[src/rtl/bitwise_shift_unit_if.sv]
// Request/response bundle for bitwise_shift_unit: valid/ready operation input
// and valid/ready double-width result output.
interface bitwise_shift_unit_if #(
    parameter int WIDTH = 16
);
    logic                 in_valid;
    logic                 in_ready;
    logic [2:0]           op_sel;
    logic [WIDTH-1:0]     a;
    logic [WIDTH-1:0]     b;
    logic                 out_valid;
    logic                 out_ready;
    logic [2*WIDTH-1:0]   result;
    logic                 busy;

    modport master (
        output in_valid, op_sel, a, b, out_ready,
        input  in_ready, out_valid, result, busy
    );

    modport slave (
        input  in_valid, op_sel, a, b, out_ready,
        output in_ready, out_valid, result, busy
    );
endinterface

[src/rtl/bitwise_shift_unit.sv]
// Handshaked logic/shift unit: one-cycle logic ops and ABS, serial shifts one bit per cycle.
// Define BITWISE_ROTATE_EN to enable opcode 111 (ROL); otherwise 111 returns zero.
module bitwise_shift_unit #(
    parameter int WIDTH = 16,
    parameter int CNT_W = $clog2(2*WIDTH)+1
) (
    input logic                clk,
    input logic                rst_n,
    bitwise_shift_unit_if.slave bus
);
    localparam int XW = 2*WIDTH;

    localparam logic [2:0] OP_AND = 3'b000;
    localparam logic [2:0] OP_OR  = 3'b001;
    localparam logic [2:0] OP_XOR = 3'b010;
    localparam logic [2:0] OP_NOT = 3'b011;
    localparam logic [2:0] OP_SHL = 3'b100;
    localparam logic [2:0] OP_SHR = 3'b101;
    localparam logic [2:0] OP_ABS = 3'b110;
`ifdef BITWISE_ROTATE_EN
    localparam logic [2:0] OP_ROL = 3'b111;
`endif

    localparam logic [CNT_W-1:0] CNT_ZERO = {CNT_W{1'b0}};
    localparam logic [CNT_W-1:0] CNT_ONE  = CNT_W'(1);
    localparam logic [CNT_W-1:0] CNT_MAX  = CNT_W'(XW);
    localparam logic [WIDTH-1:0] B_LIMIT  = WIDTH'(XW);

    typedef enum logic [1:0] {
        ST_IDLE  = 2'b00,
        ST_SHIFT = 2'b01,
        ST_DONE  = 2'b10
    } state_t;

    state_t           state_r, state_nx_s;
    logic [XW-1:0]    acc_r, acc_nx_s, load_s, step_s;
    logic [CNT_W-1:0] cnt_r, cnt_nx_s, amt_s;
    logic [2:0]       op_r, op_nx_s;
    logic             serial_s;
    logic             accept_s;
    logic             in_ready_r, out_valid_r, busy_r;

    function automatic logic [XW-1:0] sext(input logic [WIDTH-1:0] v);
        return {{WIDTH{v[WIDTH-1]}}, v};
    endfunction

    assign accept_s = bus.in_valid & in_ready_r;

    // Decode the incoming opcode into accumulator preload and serial step count.
    always_comb begin
        load_s   = {XW{1'b0}};
        amt_s    = CNT_ZERO;
        serial_s = 1'b0;
        case (bus.op_sel)
            OP_AND: load_s = sext(bus.a & bus.b);
            OP_OR:  load_s = sext(bus.a | bus.b);
            OP_XOR: load_s = sext(bus.a ^ bus.b);
            OP_NOT: load_s = sext(~bus.a);
            OP_SHL, OP_SHR: begin
                load_s   = sext(bus.a);
                amt_s    = (bus.b >= B_LIMIT) ? CNT_MAX : CNT_W'(bus.b);
                serial_s = 1'b1;
            end
            // Negation happens at double width, so the most negative input cannot overflow.
            OP_ABS: load_s = bus.a[WIDTH-1] ? ({XW{1'b0}} - sext(bus.a)) : sext(bus.a);
`ifdef BITWISE_ROTATE_EN
            OP_ROL: begin
                load_s   = {{WIDTH{1'b0}}, bus.a};
                amt_s    = CNT_W'(bus.b[$clog2(WIDTH)-1:0]);
                serial_s = 1'b1;
            end
`endif
            default: begin
                load_s   = {XW{1'b0}};
                amt_s    = CNT_ZERO;
                serial_s = 1'b0;
            end
        endcase
    end

    // One-bit step of the accumulator for the latched serial opcode.
    always_comb begin
        step_s = acc_r;
        case (op_r)
            OP_SHL: step_s = {acc_r[XW-2:0], 1'b0};
            OP_SHR: step_s = {acc_r[XW-1], acc_r[XW-1:1]};
`ifdef BITWISE_ROTATE_EN
            OP_ROL: step_s = {{WIDTH{1'b0}}, acc_r[WIDTH-2:0], acc_r[WIDTH-1]};
`endif
            default: step_s = acc_r;
        endcase
    end

    // Next-state and datapath update for the IDLE/SHIFT/DONE sequencer.
    always_comb begin
        state_nx_s = state_r;
        acc_nx_s   = acc_r;
        cnt_nx_s   = cnt_r;
        op_nx_s    = op_r;
        case (state_r)
            ST_IDLE: begin
                if (accept_s) begin
                    op_nx_s    = bus.op_sel;
                    acc_nx_s   = load_s;
                    cnt_nx_s   = amt_s;
                    state_nx_s = (serial_s && (amt_s != CNT_ZERO)) ? ST_SHIFT : ST_DONE;
                end else begin
                    state_nx_s = ST_IDLE;
                end
            end
            ST_SHIFT: begin
                acc_nx_s = step_s;
                cnt_nx_s = cnt_r - CNT_ONE;
                if (cnt_r == CNT_ONE) begin
                    state_nx_s = ST_DONE;
                end else begin
                    state_nx_s = ST_SHIFT;
                end
            end
            ST_DONE: begin
                if (bus.out_ready) begin
                    state_nx_s = ST_IDLE;
                end else begin
                    state_nx_s = ST_DONE;
                end
            end
            default: begin
                state_nx_s = ST_IDLE;
                cnt_nx_s   = CNT_ZERO;
            end
        endcase
    end

    // Sequencer state register.
    always_ff @(posedge clk or negedge rst_n) begin
        if (!rst_n) begin
            state_r <= ST_IDLE;
        end else begin
            state_r <= state_nx_s;
        end
    end

    // Accumulator, step counter and latched opcode.
    always_ff @(posedge clk or negedge rst_n) begin
        if (!rst_n) begin
            acc_r <= {XW{1'b0}};
            cnt_r <= CNT_ZERO;
            op_r  <= 3'b000;
        end else begin
            acc_r <= acc_nx_s;
            cnt_r <= cnt_nx_s;
            op_r  <= op_nx_s;
        end
    end

    // Handshake flags registered from the next state so they align with state_r.
    always_ff @(posedge clk or negedge rst_n) begin
        if (!rst_n) begin
            in_ready_r  <= 1'b1;
            out_valid_r <= 1'b0;
            busy_r      <= 1'b0;
        end else begin
            in_ready_r  <= (state_nx_s == ST_IDLE);
            out_valid_r <= (state_nx_s == ST_DONE);
            busy_r      <= (state_nx_s != ST_IDLE);
        end
    end

    assign bus.in_ready  = in_ready_r;
    assign bus.out_valid = out_valid_r;
    assign bus.busy      = busy_r;
    assign bus.result    = acc_r;

endmodule

[src/flat_wrapper.sv]
// flat-port wrapper written by rule: the top's interface ports become plain ports
module bitwise_shift_unit_flat 
#(
    parameter int WIDTH = 16,
    parameter int CNT_W = $clog2(2*WIDTH)+1
)
  (clk, rst_n, bus_in_valid, bus_op_sel, bus_a, bus_b, bus_out_ready, bus_in_ready, bus_out_valid, bus_result, bus_busy);
  bitwise_shift_unit_if #(.WIDTH(WIDTH)) bus_i ();
  input logic clk;
  input logic rst_n;
  input wire logic [$bits(bus_i.in_valid)-1:0] bus_in_valid;
  input wire logic [$bits(bus_i.op_sel)-1:0] bus_op_sel;
  input wire logic [$bits(bus_i.a)-1:0] bus_a;
  input wire logic [$bits(bus_i.b)-1:0] bus_b;
  input wire logic [$bits(bus_i.out_ready)-1:0] bus_out_ready;
  output wire logic [$bits(bus_i.in_ready)-1:0] bus_in_ready;
  output wire logic [$bits(bus_i.out_valid)-1:0] bus_out_valid;
  output wire logic [$bits(bus_i.result)-1:0] bus_result;
  output wire logic [$bits(bus_i.busy)-1:0] bus_busy;
  assign bus_i.in_valid = bus_in_valid;
  assign bus_i.op_sel = bus_op_sel;
  assign bus_i.a = bus_a;
  assign bus_i.b = bus_b;
  assign bus_i.out_ready = bus_out_ready;
  assign bus_in_ready = bus_i.in_ready;
  assign bus_out_valid = bus_i.out_valid;
  assign bus_result = bus_i.result;
  assign bus_busy = bus_i.busy;
  bitwise_shift_unit #(.WIDTH(WIDTH), .CNT_W(CNT_W)) u_core (.clk(clk), .rst_n(rst_n), .bus(bus_i));
endmodule
[config.mk]
export PLATFORM = ihp-sg13g2
export DESIGN_NAME = bitwise_shift_unit_flat
export DESIGN_NICKNAME = d
export VERILOG_FILES = /design/src/rtl/bitwise_shift_unit_if.sv /design/src/rtl/bitwise_shift_unit.sv /design/src/flat_wrapper.sv
export SDC_FILE = /design/constraint.sdc
export NUM_CORES = 1
export LEC_CHECK = 0
export ABC_AREA = 1
export BUFFER_PORTS_ARGS = -buffer_cell sg13g2_buf_4
export CAP_MARGIN = 15
export CORE_MARGIN = 17
export CORE_UTILIZATION = 40
export CTS_CLUSTER_SIZE = 5
export DETAILED_ROUTE_END_ITERATION = 10
export GPL_TIMING_DRIVEN = 0
export PLACE_DENSITY = 0.67
export SLEW_MARGIN = 20
export SYNTH_ARGS = -nofsm -noshare
export SYNTH_HDL_FRONTEND = slang
export SYNTH_SLANG_ARGS = --single-unit
[constraint.sdc]
create_clock -name clk -period 1.3 [get_ports clk]
set_clock_uncertainty 0.05 [all_clocks]
set_input_delay 0.065 -clock clk [delete_from_list [all_inputs] [get_ports clk]]
set_output_delay 0.065 -clock clk [all_outputs]
set_load 0.02 [all_outputs]
[ihp-sg13g2_excerpts/config.mk]
# From ihp-sg13g2/config.mk (excerpt)
# A value set with ?= is a default, which the design's own settings replace.
export DONT_USE_CELLS += \
sg13g2_lgcp_1 \
sg13g2_sighold \
sg13g2_slgcp_1 \
sg13g2_dfrbp_2
export IO_PLACER_V ?= Metal2
export IO_PLACER_H ?= Metal3
export CORE_MARGIN ?= 17.5
export PLACE_DENSITY ?= 0.65
export MIN_ROUTING_LAYER    ?= Metal2
export MAX_ROUTING_LAYER    ?= Metal5
[ihp-sg13g2_excerpts/tech.lef]
# From ihp-sg13g2/lef/sg13g2_tech.lef (excerpt)
LAYER Metal2
  TYPE ROUTING ;
  DIRECTION VERTICAL ;
  PITCH 0.48 ;
  WIDTH 0.20 ;
END Metal2
LAYER Metal3
  TYPE ROUTING ;
  DIRECTION HORIZONTAL ;
  PITCH 0.42 ;
  WIDTH 0.20 ;
END Metal3
LAYER Metal4
  TYPE ROUTING ;
  DIRECTION VERTICAL ;
  PITCH 0.48 ;
  WIDTH 0.20 ;
END Metal4
LAYER Metal5
  TYPE ROUTING ;
  DIRECTION HORIZONTAL ;
  PITCH 0.42 ;
  WIDTH 0.20 ;
END Metal5
# From ihp-sg13g2/lef/sg13g2_stdcell.lef (excerpt)
SITE CoreSite
  CLASS CORE ;
  SIZE 0.48 BY 3.78 ;
END CoreSite
[ihp-sg13g2_excerpts/setRC.tcl]
# From ihp-sg13g2/setRC.tcl (excerpt)
# Resistance in kohm and capacitance in pF, per um of wire. Final timing uses extracted values instead.
set_layer_rc -layer Metal2 -resistance 2.53519E-03 -capacitance 1.69121E-04
set_layer_rc -layer Metal3 -resistance 1.54329E-03 -capacitance 1.82832E-04
set_layer_rc -layer Metal4 -resistance 6.31424E-04 -capacitance 1.66454E-04
set_layer_rc -layer Metal5 -resistance 6.84051E-04 -capacitance 8.57431E-05
set_wire_rc -signal -resistance 2.07259E-03 -capacitance 1.73072E-04
set_wire_rc -clock -resistance 2.48603E-03 -capacitance 1.44812E-04
[ihp-sg13g2_excerpts/cells.lib]
/* Excerpt of the cell library that the flow read, with its values unchanged. Cells: for some kinds
   of gate, the type with the most instances after synthesis of the first run. Some cells of the
   worst setup path after layout of the first run are included. Delay tables are given for some arcs
   of that path, cut to the rows and columns near its slews and loads. The other tables are samples,
   cut to their first index points. Everything else is left out. */
/* ihp-sg13g2/lib/sg13g2_stdcell_typ_1p20V_25C.lib */
library (sg13g2_stdcell_typ_1p20V_25C) {
  delay_model : table_lookup;
  capacitive_load_unit (1,pf);
  leakage_power_unit : "1pW";
  time_unit : "1ns";
  voltage_unit : "1V";
  nom_temperature : 25;
  nom_voltage : 1.2;
  operating_conditions (sg13g2_stdcell_typ_1p20V_25C) {
    process : 1;
    temperature : 25;
    voltage : 1.2;
  }
  power_lut_template (POWER_7x7ds1) {
    variable_1 : input_transition_time;
    variable_2 : total_output_net_capacitance;
  }
  lu_table_template (TIMING_DELAY_7x7ds1) {
    variable_1 : input_net_transition;
    variable_2 : total_output_net_capacitance;
  }
  power_lut_template (passive_POWER_7x1ds1) {
    variable_1 : input_transition_time;
  }
  cell (sg13g2_a21oi_1) {
    area : 9.072;
    cell_leakage_power : 114.477;
    pin (Y) {
      direction : "output";
      function : "!((A1*A2)+B1)";
      max_capacitance : 0.3;
      internal_power () {
        related_pin : "B1";
        rise_power (POWER_7x7ds1) {
          index_1 ("0.0186, 0.0966");
          index_2 ("0.001, 0.0234, 0.039");
          values ( \
            "0.00220478, 0.00264468, 0.0026041", \
            "0.00214634, 0.00240001, 0.00244723" \
          );
        }
      }
    }
    pin (A1) {
      direction : "input";
      capacitance : 0.00301392;
    }
    pin (A2) {
      direction : "input";
      capacitance : 0.00304949;
    }
    pin (B1) {
      direction : "input";
      capacitance : 0.00287829;
    }
  }
  cell (sg13g2_buf_1) {
    area : 7.2576;
    pin (X) {
      direction : "output";
      function : "A";
      max_capacitance : 0.3;
      timing () {
        related_pin : "A";
        timing_sense : positive_unate;
        timing_type : combinational;
        cell_fall (TIMING_DELAY_7x7ds1) {
          index_1 ("0.0186, 0.0966, 0.174");
          index_2 ("0.001, 0.0234");
          values ( \
            "0.0526983, 0.107891", \
            "0.0854813, 0.142136", \
            "0.105421, 0.163464" \
          );
        }
      }
    }
    pin (A) {
      direction : "input";
      capacitance : 0.00226339;
    }
  }
  cell (sg13g2_dfrbpq_1) {
    area : 48.9888;
    cell_leakage_power : 510.516;
    pin (Q) {
      direction : "output";
      function : "IQ";
      max_capacitance : 0.3;
    }
    pin (CLK) {
      direction : "input";
      capacitance : 0.00276968;
      internal_power () {
        rise_power (passive_POWER_7x1ds1) {
          index_1 ("0.0186, 0.0966");
          values ( \
            "0.0110468, 0.0106605" \
          );
        }
      }
    }
    pin (D) {
      direction : "input";
      capacitance : 0.00141962;
    }
    pin (RESET_B) {
      direction : "input";
      capacitance : 0.00508666;
    }
    ff (IQ,IQN) {
      clear : "RESET_B'";
      clocked_on : "CLK";
      next_state : "D";
    }
  }
  cell (sg13g2_inv_1) {
    area : 5.4432;
    cell_leakage_power : 63.0032;
    pin (Y) {
      direction : "output";
      function : "!(A)";
      max_capacitance : 0.3;
    }
    pin (A) {
      direction : "input";
      capacitance : 0.00286745;
    }
  }
  cell (sg13g2_nand2_1) {
    area : 7.2576;
    cell_leakage_power : 81.2456;
    pin (Y) {
      direction : "output";
      function : "!(A*B)";
      max_capacitance : 0.3;
      timing () {
        related_pin : "A";
        timing_sense : negative_unate;
        timing_type : combinational;
        cell_rise (TIMING_DELAY_7x7ds1) {
          index_1 ("0.0186, 0.0966, 0.174");
          index_2 ("0.001, 0.0234");
          values ( \
            "0.022718, 0.0868603", \
            "0.0437056, 0.129513", \
            "0.0541793, 0.163308" \
          );
        }
      }
      timing () {
        related_pin : "B";
        timing_sense : negative_unate;
        timing_type : combinational;
        cell_fall (TIMING_DELAY_7x7ds1) {
          index_1 ("0.0966, 0.174, 0.3294");
          index_2 ("0.001, 0.0234");
          values ( \
            "0.0596944, 0.16506", \
            "0.0739712, 0.196359", \
            "0.0923331, 0.247586" \
          );
        }
      }
    }
    pin (A) {
      direction : "input";
      capacitance : 0.00288593;
    }
    pin (B) {
      direction : "input";
      capacitance : 0.00297812;
    }
  }
  cell (sg13g2_nor3_2) {
    area : 16.3296;
    pin (Y) {
      direction : "output";
      function : "!(A+B+C)";
      max_capacitance : 0.6;
      timing () {
        related_pin : "C";
        timing_sense : negative_unate;
        timing_type : combinational;
        cell_rise (TIMING_DELAY_7x7ds1) {
          index_1 ("0.0186, 0.0966, 0.174, 0.3294");
          index_2 ("0.001, 0.0468");
          values ( \
            "0.0462979, 0.253526", \
            "0.0695274, 0.282839", \
            "0.0837911, 0.313448", \
            "0.103388, 0.372808" \
          );
        }
      }
    }
    pin (A) {
      direction : "input";
      capacitance : 0.00575969;
    }
    pin (B) {
      direction : "input";
      capacitance : 0.0057518;
    }
    pin (C) {
      direction : "input";
      capacitance : 0.00557185;
    }
  }
  cell (sg13g2_o21ai_1) {
    area : 9.072;
    cell_leakage_power : 126.64;
    pin (Y) {
      direction : "output";
      function : "!((A1+A2)*B1)";
      max_capacitance : 0.3;
      timing () {
        related_pin : "A1";
        timing_sense : negative_unate;
        timing_type : combinational;
        cell_rise (TIMING_DELAY_7x7ds1) {
          index_1 ("0.0186, 0.0966");
          index_2 ("0.001, 0.0234");
          values ( \
            "0.0668415, 0.223627", \
            "0.0953483, 0.256032" \
          );
        }
      }
    }
    pin (A1) {
      direction : "input";
      capacitance : 0.00337155;
    }
    pin (A2) {
      direction : "input";
      capacitance : 0.0033406;
    }
    pin (B1) {
      direction : "input";
      capacitance : 0.00320963;
    }
  }
  cell (sg13g2_xnor2_1) {
    area : 14.5152;
    pin (Y) {
      direction : "output";
      function : "!(A^B)";
      max_capacitance : 0.3;
      timing () {
        related_pin : "A";
        timing_sense : non_unate;
        timing_type : combinational;
        cell_fall (TIMING_DELAY_7x7ds1) {
          index_1 ("0.0186, 0.0966, 0.174");
          index_2 ("0.001, 0.0234");
          values ( \
            "0.0484446, 0.143705", \
            "0.0771565, 0.180533", \
            "0.0959418, 0.212407" \
          );
        }
      }
    }
    pin (A) {
      direction : "input";
      capacitance : 0.00562179;
    }
    pin (B) {
      direction : "input";
      capacitance : 0.00508831;
    }
  }
}
**Word level (Yosys, flattened, before mapping)**

Index checks and enable logic that the tools add are counted.

- Input bits: 39
- Register bits after elaboration: 46
- Output and inout bits: 35
- Word-level logic and storage cells: 60

- Reductions and logical operators: 12
- Magnitude comparators: 1
- Add/sub/neg operators: 2
- Equal/unequal tests: 16
- Bitwise operators: 6
- Mux-type cells: 15

Operators with widths:

| kind | number |
|---|---|
| 32-bit one-hot mux with 6 select lines | 1 |
| 32-bit one-hot mux with 2 select lines | 2 |
| 32-bit two-way mux | 2 |
| 6-bit two-way mux | 3 |
| 6-bit one-hot mux with 3 select lines | 1 |
| 1-bit by 16-bit subtractor with 17-bit output (first input constant) | 1 |
| 16-bit bitwise AND | 1 |
| 16-bit by 6-bit >= comparator with 1-bit output (second input constant) | 1 |
| 16-bit inverter | 1 |
| 16-bit bitwise OR | 1 |
| 16-bit bitwise XOR | 1 |
| 3-bit equality test (second input constant) | 5 |
| 2-bit two-way mux | 4 |
| 3-bit by 2-bit equality test with 1-bit output (second input constant) | 2 |
| 6-bit by 1-bit equality test with 1-bit output (second input constant) | 1 |
| 2-bit one-hot mux with 3 select lines | 1 |
| 6-bit nonzero test | 1 |
| 6-bit by 1-bit subtractor with 6-bit output (second input constant) | 1 |
| 2-bit equality test (second input constant) | 2 |
| 2-bit zero test | 2 |
| 2-bit inequality test (second input constant) | 2 |
| 2-bit AND reduction | 2 |
| 4-bit AND reduction | 1 |
| 2-bit nonzero test | 2 |
| other kinds (11) | 11 |

**Depth between registers and ports, before layout**

Gate-level depths: netlist of the first run.

- Depth after elaboration: 9
- Mapped depth: 13
- Depth with buffers taken out: 13

**Worst setup path before layout of the first run**

No wires, ideal clock.

- Path type: input to register
- From: input port bus_a[0]
- To: register u_core.acc_r[14], in the netlist u_core.bus.result[14]
- Buffers on the path: 0
- Setup time: 117 ps
- Path slack: -64 ps
- Required time: 1133 ps
- Cell stages on the path: 13
- Arrival time: 1198 ps
- Path through: nor2_2 > nand4_1 > nor3_2 > nand3_1 > nor3_2 > nand4_1 > nand2_1 > nand2_2 > nand2_2 > nand2_2 > nand2_2 > nand2_2 > nand2_2

- Word-level cells in the longest chain between the ends: 5

Ends and longest elaborated chain:

| item | line | source |
|---|---|---|
| start: declaration | flat_wrapper.sv:13 | `input wire logic [$bits(bus_i.a)-1:0] bus_a;` |
| 1-bit by 16-bit subtractor with 17-bit output | bitwise_shift_unit.sv:65 | `OP_ABS: load_s = bus.a[WIDTH-1] ? ({XW{1'b0}} - sext(bus.a)) : sext(bus.a);` |
| 32-bit two-way mux | bitwise_shift_unit.sv:65 |  |
| 32-bit one-hot mux with 6 select lines | bitwise_shift_unit.sv:54 | `case (bus.op_sel)` |
| 32-bit two-way mux | bitwise_shift_unit.sv:102 | `if (accept_s) begin` |
| 32-bit one-hot mux with 2 select lines | bitwise_shift_unit.sv:100 | `case (state_r)` |
| end signal: assignment | bitwise_shift_unit.sv:146 | `acc_r <= {XW{1'b0}};` |
| end signal: assignment | bitwise_shift_unit.sv:150 | `acc_r <= acc_nx_s;` |
| end: declaration | bitwise_shift_unit.sv:36 | `logic [XW-1:0] acc_r, acc_nx_s, load_s, step_s;` |

Every way passes these cells. The select of a mux whose other input is x is not followed.
A chain may end at the register's enable or synchronous reset.

**Worst setup path in the final report of the first run**

- From: input port bus_a[0]
- To: register u_core.acc_r[13], in the netlist u_core.bus.result[13]

Same word-level chain as after synthesis.

**Cells and area after synthesis of the first run, for the excerpt's cell types**

Cells by type:

| library cell | number | area (sq um) |
|---|---|---|
| inv_1 | 82 | 446.3 |
| a21oi_1 | 67 | 607.8 |
| o21ai_1 | 59 | 535.2 |
| nand2_1 | 51 | 370.1 |
| dfrbpq_1 | 45 | 2204.5 |
| buf_1 | 19 | 137.9 |
| xnor2_1 | 5 | 72.6 |
| nor3_2 | 2 | 32.7 |
| other types (19) | 185 | 1829.7 |
| total | 515 | 6236.8 |

**Worst setup path after layout of the first run, arc by arc**

With extracted wires. A load is pins plus wire; the timer also models wire resistance, so a delay can differ from the table's value at that load.

- Path type: input to register
- Input arrival: 0.0650 ns

Arc by arc:

| library cell | pins | edge in and out | wire delay to the input (ns) | input transition (ns) | load (pF) | arc delay (ns) |
|---|---|---|---|---|---|---|
| buf_16 | A to X | fall to fall | 0.0002 | 0.0005 | 0.0230 | 0.0584 |
| nor2_2 | A to Y | fall to rise | 0.0005 | 0.0196 | 0.0125 | 0.0739 |
| nand4_1 | A to Y | rise to fall | 0.0002 | 0.0671 | 0.0104 | 0.1503 |
| buf_1 | A to X | fall to fall | 0.0001 | 0.1480 | 0.0063 | 0.1123 |
| nor3_2 | C to Y | fall to rise | 0.0000 | 0.0328 | 0.0095 | 0.0893 |
| nand3_1 | A to Y | rise to fall | 0.0001 | 0.0940 | 0.0115 | 0.1376 |
| nor3_2 | C to Y | fall to rise | 0.0002 | 0.1223 | 0.0158 | 0.1450 |
| buf_2 | A to X | rise to rise | 0.0004 | 0.1408 | 0.0151 | 0.1295 |
| nand3_1 | A to Y | rise to fall | 0.0002 | 0.0452 | 0.0066 | 0.0876 |
| nand2_1 | A to Y | fall to rise | 0.0001 | 0.0835 | 0.0071 | 0.0624 |
| xnor2_1 | A to Y | rise to fall | 0.0000 | 0.0624 | 0.0039 | 0.0775 |
| o21ai_1 | A1 to Y | fall to rise | 0.0000 | 0.0467 | 0.0099 | 0.1397 |
| nand2_1 | B to Y | rise to fall | 0.0002 | 0.1321 | 0.0037 | 0.0801 |
| nand2_1 | A to Y | fall to rise | 0.0000 | 0.0456 | 0.0041 | 0.0399 |

- Arrival time: 1.4508 ns
- Required time: 1.3669 ns
- Path slack: -0.0840 ns

==> parameters.txt, run 1 <==
Parameter                              Value

Hold path
  Hold Path Sink    u_core.bus.out_valid
  Min-delay worst type    input port to register
  Launch point of the worst hold path    bus_out_ready
  Count of cells along the worst hold path    3

Logic synthesis
  Dominant cell by count in the synthesized netlist    sg13g2_inv_1
  Share of synthesized area occupied by flip-flops and latches    between 30% and 40%
  Total standard cell area after synthesis    6238 um2
  Syn_nets    554
  Leading cell types by total area after synthesis    sg13g2_dfrbpq_1 (35%), sg13g2_a21oi_1 (9.7%), sg13g2_o21ai_1 (8.6%)
  Cell types with the highest counts after synthesis    sg13g2_inv_1 (82), sg13g2_a21oi_1 (67), sg13g2_o21ai_1 (59)
  Top-area cell type share of the netlist area    35.35%
  Post-Syn Instances    515
  Total number of yosys warnings    1
  Prevailing post-synth register cell    sg13g2_dfrbpq_1
  Number of distinct library cells after synthesis    27
  Synthesized area divided by synthesized cell count    12.11 um2
  FF+latch count, synth    45
  Dominant cell type by area after synthesis    sg13g2_dfrbpq_1

CTS
  H-Tree Level Count    3
  Number of clock buffers inserted by TritonCTS    9
  CTS clk-pin slew, worst paths    0.05 ns
  Clock Path Buffers    2
  Clk Latency, worst-skew pair    0.24 ns
  Clock Sink Count    45
  Clock root cell    sg13g2_buf_4
  CTS tree    done

Die
  Std-Cell Core Area    15040 um2
  Row cnt    32
  Height of the die    158.9 um
  Overall die width    158.9 um
  Count of inserted tapcells    0
  I/O pin cnt    74
  Initial standard-cell utilization of the core    between 40% and 50%
  Full die area    around 25000 um2

Detailed routing
  Count of unresolved DRC violations after routing    0
  Detailed-route wire length per cell    about 26 um
  Metal3 Routed Length    7.922 mm
  Overall routed net length    around 18 mm
  Iteration count of the initial detailed-routing pass    5
  Mean number of vias per cell    about 6.5
  Routed length on Metal4    1.336 mm
  DRT antenna net count    0
  DRT Metal2 WL    8.348 mm
  Total vias in the final route    4411
  Detailed router's first-iteration violation count    549

Place
  Port Buffer Count    73
  Final GP Congestion    0.5231
  Inst Count DP    ~620
  DP Wirelength    13.49 mm

Pwr
  Cell leakage power    roughly 460 nW
  Proportion of power drawn by flip-flops and latches    43.7%
  P_sw    2.526 mW
  Cell area power density    848.3 nW/um2
  Largest voltage drop on the vdd net    22380 uV
  Total internal power    approximately 4.6 mW
  Logic pwr share    48.1%
  Clock network fraction of design power    8.2%
  Switching part of the total    35.54%
  Overall Power    7.107 mW

Worst setup path
  Minimum setup slack among reg-to-reg paths    ~0.06 ns
  Worst flop-to-flop path endpoint    u_core.bus.result[12]
  Critical Path Start Type    input port
  Worst Setup End Kind    register
  Worst setup path class    input port to register
  Max Fanout on Critical Path    4
  Worst Setup SP    bus_a[0]
  FF-to-FF Start    u_core.state_r[0]
  Required time reported for the critical path endpoint    1.37 ns
  Cells on worst reg2reg path    9
  Crit path DAT    around 1.5 ns

Global routing
  Pin count of the biggest net entering global routing    9
  Global-route congestion overflow total    0
  Global-route usage over all layers    9.268%
  Initial antenna violation count    0
  Global-route wire length before repair    roughly 27 mm
  Via count of the first global-routing pass    around 4200

Final layout
  NumNets Final    slightly above 700
  Fraction of final layout cells with drive strength greater than 1    24.22%
  Final non-filler cell total    677
  Area growth, synth to finish    34.32%
  Diode insertion count for antenna repair    0
  Area of the multi-input gates    3387 um2
  Fill cells    895
  FF+latch area    2208 um2

Flow run
  MaxCap Viol Count    0

STA
  Final slew viol count    0
  Final Cycle Share    106.5%
  Headroom to the max-slew limit    89.68%
  Peak Freq    722.6 MHz
  RSZ-0062 raised after global routing    yes
  Final Critical Period    1.384 ns
  Number of hold violations in the final report    0
  Endpoints failing setup    4
  Pin slew with the least headroom to its limit    roughly 0.26 ns
  Setup WS post-layout    -0.08397 ns
  Max-fanout violation count    0

Run status
  Run status    complete, but fails checks
  Violations in the final reports    negative setup slack
worst max-delay path, cell delays in order:
cell and delay [ns]:
sg13g2_buf_16 0.06, sg13g2_nor2_2 0.07, sg13g2_nand4_1 0.15, sg13g2_buf_1 0.11, sg13g2_nor3_2 0.09, sg13g2_nand3_1 0.14
sg13g2_nor3_2 0.14, sg13g2_buf_2 0.13, sg13g2_nand3_1 0.09, sg13g2_nand2_1 0.06, sg13g2_xnor2_1 0.08, sg13g2_o21ai_1 0.14
sg13g2_nand2_1 0.08, sg13g2_nand2_1 0.04
power by group through the flow:
stage	combinational, mW	sequential [mW]	clock [mW]
6_report	3.42	3.11	0.581
3_5_place_dp	3.12	3.12	0
2_1_floorplan	1.54	3.31	0
4_1_cts	3.26	3.11	0.596
5_1_grt	3.76	3.17	0.650
3_3_place_gp	2.92	3.10	0
metrics by stage:
stage	hold WS (ns)	setup TNS [ns]	worst slack, ns	util [%]	instance area [um2]
5_1_grt	0.04654	-0.7554	-0.1829	55.72	8379
3_5_place_dp	0.1959	-22.47	-0.9370	50.23	7553
6_report	0.04270	-0.2132	-0.08397	55.72	8379
3_3_place_gp	0.2023	-16.01	-0.6772	48.54	7299
4_1_cts	0.03431	0	0.002025	53.44	8036
2_1_floorplan	0.1120	-0.09396	-0.06429	-	6240
layout make-up:
type / count / area share (%)
inverters: 87 / 6.085
clock buffers: 9 / 1.559
repair buffers: 151 / 22.07
multi-input cells: 357 / 40.43
clock inverters: 3 / 0.1949
plain buffers: 25 / 3.313
flip-flops and latches: 45 / 26.35
layer usage:
| layer | share of wire, % | up-vias | global-route usage [%] |
|---|---|---|---|
| Metal1 | - | 2127 | - |
| Metal2 | 47 | 2025 | 23.45 |
| Metal3 | 45 | 255 | 14.48 |
| Metal4 | 7.6 | 4 | 0.2496 |
| Metal5 | 0.10 | - | 0 |
cells in the final DEF (no fill, tap or decap):
cell                   n
sg13g2_a21o_1          4
sg13g2_a21oi_1        62
sg13g2_a21oi_2         5
sg13g2_a221oi_1        5
sg13g2_a22oi_1        28
sg13g2_and2_2          1
sg13g2_buf_1          65
sg13g2_buf_16          1
sg13g2_buf_2          17
sg13g2_buf_4          88
sg13g2_buf_8          11
sg13g2_dfrbpq_1       43
sg13g2_dfrbpq_2        2
sg13g2_dlygate4sd3_1   3
sg13g2_inv_1          78
sg13g2_inv_2           8
sg13g2_inv_4           4
sg13g2_nand2_1        48
sg13g2_nand2_2        10
sg13g2_nand2b_1        6
sg13g2_nand3_1        37
sg13g2_nand3b_1        3
sg13g2_nand4_1         8
sg13g2_nor2_1         26
sg13g2_nor2_2          9
sg13g2_nor3_1         29
sg13g2_nor3_2          7
sg13g2_nor4_1          3
sg13g2_nor4_2          1
sg13g2_o21ai_1        59
sg13g2_or4_1           1
sg13g2_xnor2_1         5
flip-flops by register name, summed over array words and instances (netlist names):
register and cells:
u_core.bus.result 32, u_core.bus.in_ready 1, u_core.op_r 3, u_core.bus.busy 1, u_core.cnt_r 6, u_core.state_r 1
u_core.bus.out_valid 1
how the worst max path moves through the flow:
stage                            endpoint  slack [ns]  cells past startpoint
global route        u_core.bus.result[13]       -0.18                     14
finish              u_core.bus.result[13]       -0.08                     14
global placement    u_core.bus.result[27]       -0.68                     10
floorplan           u_core.bus.result[14]       -0.06                     13
CTS                 u_core.bus.result[13]       0.002                     13
detailed placement  u_core.bus.result[23]       -0.94                     13
cells by family after synthesis:
family          Yosys count  synth area share [%]
compound gates          163                 25.18
xor+xnor                  5                 1.164
buf+inv                 113                 12.04
flops                    45                 35.35
simple gates            189                 26.27
repair_timing:
action                                  CTS  global route
hold endpoints to repair                  3             0
pin swaps                                13            19
endpoints found under the setup margin   41            40
resized for setup                        41            37
setup buffers                            21            21
hold buffers                              3             0
No activity file was read; power rests on OpenSTA's default activity.
==> run 2: changes to the inputs <==
- CTS_CLUSTER_DIAMETER: default -> 200
- PLACE_DENSITY: 0.67 -> 0.65
- clock period: 1.3 -> 1.28 ns (I/O delays scaled with it)
==> run 2 against run 1 <==
The flow still finishes with violations (negative setup slack); setup slack better by 0.076 ns; critical endpoint unchanged; hold slack better by 0.0075 ns; first-iteration DRC count is 23% lower; critical path depth is 1 lower.
==> parameters.txt, run 2 (synthesis gave the netlist of run 1 again) <==
Parameter                              Value

Run status
  Run status    complete, but fails checks
  Violations in the final reports    negative setup slack

Worst setup path
  Crit path DAT    ~1.4 ns
  Ordered list of cells on the worst path    buf_16 -> nor2_2 -> nand4_1 -> nor3_2 -> nand3_1 -> nor3_2 -> buf_1 -> nand3_1 -> nand2_1 -> xnor2_1 -> o21ai_1 -> nand2_1 -> nand2_1
  Cells on worst reg2reg path    10
  Worst Setup End Kind    register
  Worst flop-to-flop path endpoint    u_core.bus.result[29]
  Largest delay share family, worst path    simple AND/OR/NAND/NOR gates
  WP buf/inv    2
  Minimum setup slack among reg-to-reg paths    0.02 ns
  Worst path slowest cell    sg13g2_nor3_2
  Worst path most repeated cell    sg13g2_nand2_1
  Worst setup path class    input port to register
  Max stage delay on crit path    0.17 ns
  FF-to-FF Start    u_core.state_r[0]
  Max Fanout on Critical Path    4
  Required time reported for the critical path endpoint    1.34 ns
  Critical Path Start Type    input port

Hold path
  Count of cells along the worst hold path    3
  Min-delay worst type    input port to register
  Hold Path Sink    u_core.bus.out_valid
  Launch point of the worst hold path    bus_out_ready

Detailed routing
  Overall routed net length    17.65 mm
  Count of unresolved DRC violations after routing    0
  Detailed router's first-iteration violation count    between 400 and 500
  Highest metal layer with signal wires    Metal5
  Metal3 Routed Length    7.897 mm
  DRT Metal2 WL    8.456 mm
  Routed length on Metal4    approximately 1.3 mm
  Detailed-route wire length per cell    26.23 um
  DRT antenna net count    0
  Mean number of vias per cell    6.389
  Iteration count of the initial detailed-routing pass    4
  Total vias in the final route    4300

Place
  Total placed instance area    7561 um2
  DP Wirelength    ~14 mm
  Final GP Congestion    0.5184
  Inst Count DP    623
  Port Buffer Count    73

Die
  Initial standard-cell utilization of the core    41.48%
  Count of inserted tapcells    0
  Row cnt    32
  Full die area    25240 um2
  I/O pin cnt    74
  Std-Cell Core Area    approximately 15000 um2
  Height of the die    158.9 um
  Overall die width    158.9 um

Pwr
  Largest voltage drop on the vdd net    48210 uV
  Cell area power density    about 870 nW/um2
  Cell leakage power    469.1 nW

Global routing
  Via count of the first global-routing pass    4111
  Global-route wire length before repair    27.00 mm
  Global-route usage over all layers    under 10%
  Initial antenna violation count    0
  Global-route congestion overflow total    0
  Pin count of the biggest net entering global routing    9

CTS
  Clock root cell    sg13g2_buf_4
  H-Tree Level Count    3
  CTS clk-pin slew, worst paths    0.05 ns
  Clock Sink Count    45
  CTS tree    done
  Number of clock buffers inserted by TritonCTS    9
  Clock Path Buffers    2
  Clk Latency, worst-skew pair    around 0.23 ns

STA
  Final Cycle Share    100.6%
  Max-fanout violation count    0
  Final slew viol count    0
  Final Critical Period    1.288 ns
  Number of hold violations in the final report    0
  Pin slew with the least headroom to its limit    approximately 0.27 ns
  Peak Freq    776.2 MHz
  RSZ-0062 raised after global routing    yes
  Endpoints failing setup    1
  Headroom to the max-slew limit    89.16%
  Hold WS    between 0.05 and 0.06 ns
  Setup WS post-layout    -0.008274 ns

Flow run
  MaxCap Viol Count    0

Final layout
  Number of flip-flops in the largest register    32
  Design area    8453 um2
  Most common cell after layout, fill and taps aside    sg13g2_buf_4
  Commonest cells after routing, fill and taps aside    sg13g2_buf_4 (89), sg13g2_inv_1 (77), sg13g2_a21oi_1 (61), sg13g2_o21ai_1 (59), sg13g2_buf_1 (58)
  Final non-filler cell total    673
  NumNets Final    711
  Fraction of final layout cells with drive strength greater than 1    about 25%
  Area growth, synth to finish    35.51%
  Diode insertion count for antenna repair    0
[run 2: per-stage QoR]
stage | total power, mW | util [%] | setup slack (ns) | TNS, ns
3_5_place_dp | 6.330 | 50.28 | -0.8352 | -21.13
3_3_place_gp | 6.122 | 48.59 | -0.6105 | -15.20
4_1_cts | 7.106 | 54.08 | -0.02381 | -0.03852
5_1_grt | 7.818 | 56.21 | -0.09433 | -0.3830
6_report | 7.358 | 56.21 | -0.008274 | -0.008274
2_1_floorplan | 4.919 | - | -0.08329 | -0.1644
[run 2: cell type report]
class | instances | area (um2)
Fill cell | 853 | 6584
Multi-Input combinational cell | 357 | 3400
Sequential cell | 45 | 2210
Timing Repair Buffer | 148 | 1878
Inverter | 87 | 515.3
Buffer | 24 | 303.0
Clock buffer | 9 | 130.6
Clock inverter | 3 | 16.33
[run 2: worst max path at each step]
stage	from	endpoint	slack, ns	cells past startpoint
finish	bus_a[1]	u_core.bus.result[13]	-0.008	13
global route	bus_a[1]	u_core.bus.result[13]	-0.09	13
CTS	bus_a[1]	u_core.bus.result[14]	-0.02	14
detailed placement	bus_op_sel[1]	u_core.bus.result[22]	-0.84	13
global placement	bus_op_sel[2]	u_core.bus.result[27]	-0.61	11
floorplan	bus_a[0]	u_core.bus.result[14]	-0.08	13
[run 2: repair_timing]
item / CTS / global route
setup endpoints to repair: 41 / 39
setup buffers: 24 / 16
hold buffers: 3 / 0
cloned: 0 / 0
pin swaps: 14 / 26
gates resized for setup: 47 / 48
endpoints found under the hold margin: 3 / 0
[run 2: worst reg2reg max path, stage delays in order (launching register included)]
cell and delay (ns):
sg13g2_dfrbpq_2 0.20, sg13g2_inv_2 0.04, sg13g2_nor2_2 0.12, sg13g2_buf_1 0.11, sg13g2_a21oi_2 0.08, sg13g2_buf_8 0.09, sg13g2_buf_8 0.08, sg13g2_buf_8 0.08
sg13g2_buf_4 0.09, sg13g2_a21oi_1 0.10, sg13g2_a22oi_1 0.09
[run 2: routing by layer]
layer / global-route usage (%) / vias to the layer above
Metal1: - / 2118
Metal4: 0.2318 / 3
Metal3: 14.33 / 223
Metal5: 0 / -
Metal2: 22.66 / 1956
[run 2: power by group]
part / internal, mW / switching, mW / total, mW
clock: 0.266 / 0.317 / 0.583
combinational: 1.64 / 1.99 / 3.64
sequential: 2.86 / 0.284 / 3.14
==> run 3: changes to the inputs <==
- ABC_AREA: 1 -> default
- GPL_ROUTABILITY_DRIVEN: default -> 0
- PLACE_DENSITY: 0.65 -> 0.64
==> run 3 against run 2 <==
The flow now finishes without violations; sequential power increased by 4%; via count increased by 0.37%; synthesized cell count decreased by 2.5%; wire length increased by 7.8%; critical path type unchanged.
==> parameters.txt, run 3 <==
Parameter                              Value

Worst setup path
  Worst Setup SP    bus_op_sel[2]
  Worst flop-to-flop path endpoint    u_core.bus.result[1]
  Crit path to    u_core.bus.result[13]
  Crit path DAT    1.33 ns
  Worst setup path class    input port to register
  Worst Setup End Kind    register
  Max Fanout on Critical Path    8
  FF-to-FF Start    u_core.op_r[1]
  Required time reported for the critical path endpoint    1.35 ns
  Cells on worst reg2reg path    7
  Critical Path Start Type    input port
  Minimum setup slack among reg-to-reg paths    0.02 ns

CTS
  Clock Sink Count    45
  CTS tree    done
  Number of clock buffers inserted by TritonCTS    9
  Clock root cell    sg13g2_buf_4
  Clk Latency, worst-skew pair    0.23 ns
  CTS clk-pin slew, worst paths    0.05 ns
  H-Tree Level Count    3
  Clock Path Buffers    2

Detailed routing
  Iteration count of the initial detailed-routing pass    5
  Mean number of vias per cell    6.873
  Detailed-route wire length per cell    30.29 um
  DRT antenna net count    0
  Count of unresolved DRC violations after routing    0
  Overall routed net length    19.03 mm
  Total vias in the final route    4316
  Detailed router's first-iteration violation count    257

Place
  Port Buffer Count    64
  DP Wirelength    ~15 mm
  Worst setup slack after placement    -0.3862 ns
  Inst Count DP    606

Global routing
  Global-route usage over all layers    9.470%
  Global-route wire length before repair    approximately 28 mm
  Pin count of the biggest net entering global routing    9
  Via count of the first global-routing pass    4124
  Global-route congestion overflow total    0
  Initial antenna violation count    0

Logic synthesis
  Cell types with the highest counts after synthesis    sg13g2_o21ai_1 (101), sg13g2_nand2_1 (47), sg13g2_dfrbpq_1 (45)
  Dominant cell by count in the synthesized netlist    sg13g2_o21ai_1
  Number of distinct library cells after synthesis    30
  Total standard cell area after synthesis    6699 um2
  Post-Syn Instances    502
  FF+latch count, synth    45
  Total number of yosys warnings    1
  Dominant cell type by area after synthesis    sg13g2_dfrbpq_1
  Share of synthesized area occupied by flip-flops and latches    32.91%
  Top-area cell type share of the netlist area    between 30% and 40%
  Syn_nets    541
  Prevailing post-synth register cell    sg13g2_dfrbpq_1
  Leading cell types by total area after synthesis    sg13g2_dfrbpq_1 (33%), sg13g2_o21ai_1 (14%), sg13g2_mux2_1 (7.0%)
  Synthesized area divided by synthesized cell count    13.34 um2

Die
  Count of inserted tapcells    0
  Initial standard-cell utilization of the core    41.59%
  I/O pin cnt    74
  Row cnt    33
  Full die area    26700 um2
  Std-Cell Core Area    about 16000 um2
  Height of the die    163.4 um
  Overall die width    about 160 um

Final layout
  Fill cells    975
  Fraction of final layout cells with drive strength greater than 1    21.66%
  NumNets Final    666
  Commonest cells after routing, fill and taps aside    sg13g2_o21ai_1 (101), sg13g2_buf_4 (86), sg13g2_buf_1 (49), sg13g2_nand2_1 (46), sg13g2_dfrbpq_1 (42)
  Area growth, synth to finish    25.33%
  Most common cell after layout, fill and taps aside    sg13g2_o21ai_1
  Final non-filler cell total    628
  Final standard cell utilization of the core    52.12%
  Diode insertion count for antenna repair    0
  Number of flip-flops in the largest register    32

Pwr
  Cell area power density    between 800 and 900 nW/um2
  Logic pwr share    between 40 and 50%
  P_sw    2.551 mW
  Clock network fraction of design power    ~8%
  Proportion of power drawn by flip-flops and latches    44.3%
  Switching part of the total    34.57%
  Largest voltage drop on the vdd net    15290 uV
  Total internal power    4.828 mW
  Cell leakage power    528.3 nW

STA
  Final Cycle Share    between 90% and 100%
  Setup WS post-layout    0.02043 ns
  Final Critical Period    between 1 and 1.5 ns
  Peak Freq    793.9 MHz
  Number of hold violations in the final report    0
  Final slew viol count    0
  Pin slew with the least headroom to its limit    0.2629 ns
  Headroom to the max-slew limit    about nine tenths
  Endpoints failing setup    0
  Max-fanout violation count    0

Hold path
  Count of cells along the worst hold path    3
  Min-delay worst type    input port to register
  Launch point of the worst hold path    bus_b[4]

Run status
  Run status    finished clean

Flow run
  MaxCap Viol Count    0
## run 3: cell count changes after synthesis, sizes merged, moves of 14 or more
| cell | previous run | this run |
|---|---|---|
| nand3 | 37 | 9 |
| a22oi | 28 | 13 |
| nor4 | 4 | 18 |
| nor3 | 36 | 16 |
| a21oi | 67 | 27 |
| buf | 26 | 46 |
| mux2 | 0 | 26 |
| o21ai | 59 | 101 |
| inv | 87 | 23 |
## run 3: per-layer routing
metal   wire length [um]  track usage, %  vias to the layer above
Metal1                 -               -                     2083
Metal2              9164           23.13                     2036
Metal3              8847           15.45                      197
Metal4              1013          0.1024                        0
Metal5                 0               0                        -
## run 3: timing repair
item | CTS | global route
endpoints found under the setup margin | 40 | 40
resized for setup | 32 | 29
setup buffers | 2 | 10
hold buffers | 1 | 0
pin swaps | 1 | 5
hold endpoints to repair | 1 | 0
## run 3: worst min-delay path by stage
stage,end,slack [ns]
floorplan,u_core.bus.busy,0.11
global placement,u_core.op_r[1],0.24
detailed placement,u_core.op_r[1],0.24
CTS,u_core.cnt_r[4],0.005
global route,u_core.cnt_r[4],0.005
finish,u_core.cnt_r[4],0.02
## run 3: cell type report
type | instances | area (um2) | share of cell area [%]
multi-input combinational | 388 | 3999 | 47.63
sequential | 45 | 2210 | 26.32
timing repair buffer | 117 | 1479 | 17.61
buffer | 43 | 433.6 | 5.165
clock buffer | 9 | 130.6 | 1.556
inverter | 23 | 127.0 | 1.513
clock inverter | 3 | 16.33 | 0.1945
## run 3: stage by stage
| step | setup TNS (ns) | total power, mW | hold slack, ns | instance area [um2] |
|---|---|---|---|---|
| 2_1_floorplan | 0 | 5.089 | 0.1110 | 6699 |
| 6_report | 0 | 7.380 | 0.01643 | 8395 |
| 5_1_grt | -0.1422 | 7.817 | 0.004975 | 8395 |
| 3_5_place_dp | -7.420 | 6.489 | 0.2378 | 7918 |
| 3_3_place_gp | -1.142 | 6.299 | 0.2359 | 7628 |
| 4_1_cts | 0 | 7.210 | 0.005051 | 8192 |
## run 3: kinds of logic after synthesis
group	Yosys count	synth area share, %
buf+inv	69	8.370
xor+xnor	4	0.8668
compound gates	165	24.40
simple gates	193	26.41
flops	45	32.91
mux	26	7.043
## run 3: critical path, cell delays in order
cell,delay [ns]
sg13g2_buf_8,0.05
sg13g2_buf_1,0.15
sg13g2_inv_1,0.09
sg13g2_buf_1,0.18
sg13g2_buf_1,0.15
sg13g2_buf_2,0.16
sg13g2_a221oi_1,0.25
sg13g2_o21ai_1,0.12
sg13g2_a21o_1,0.12
## run 3: power by group through the flow
stage | clock network [mW] | logic (mW) | registers [mW]
final | 0.585 | 3.53 | 3.27
after global routing | 0.661 | 3.83 | 3.33
after CTS | 0.608 | 3.34 | 3.26
after detailed placement | 0 | 3.22 | 3.27
after global placement | 0 | 3.04 | 3.26
after floorplan | 0 | 1.68 | 3.41
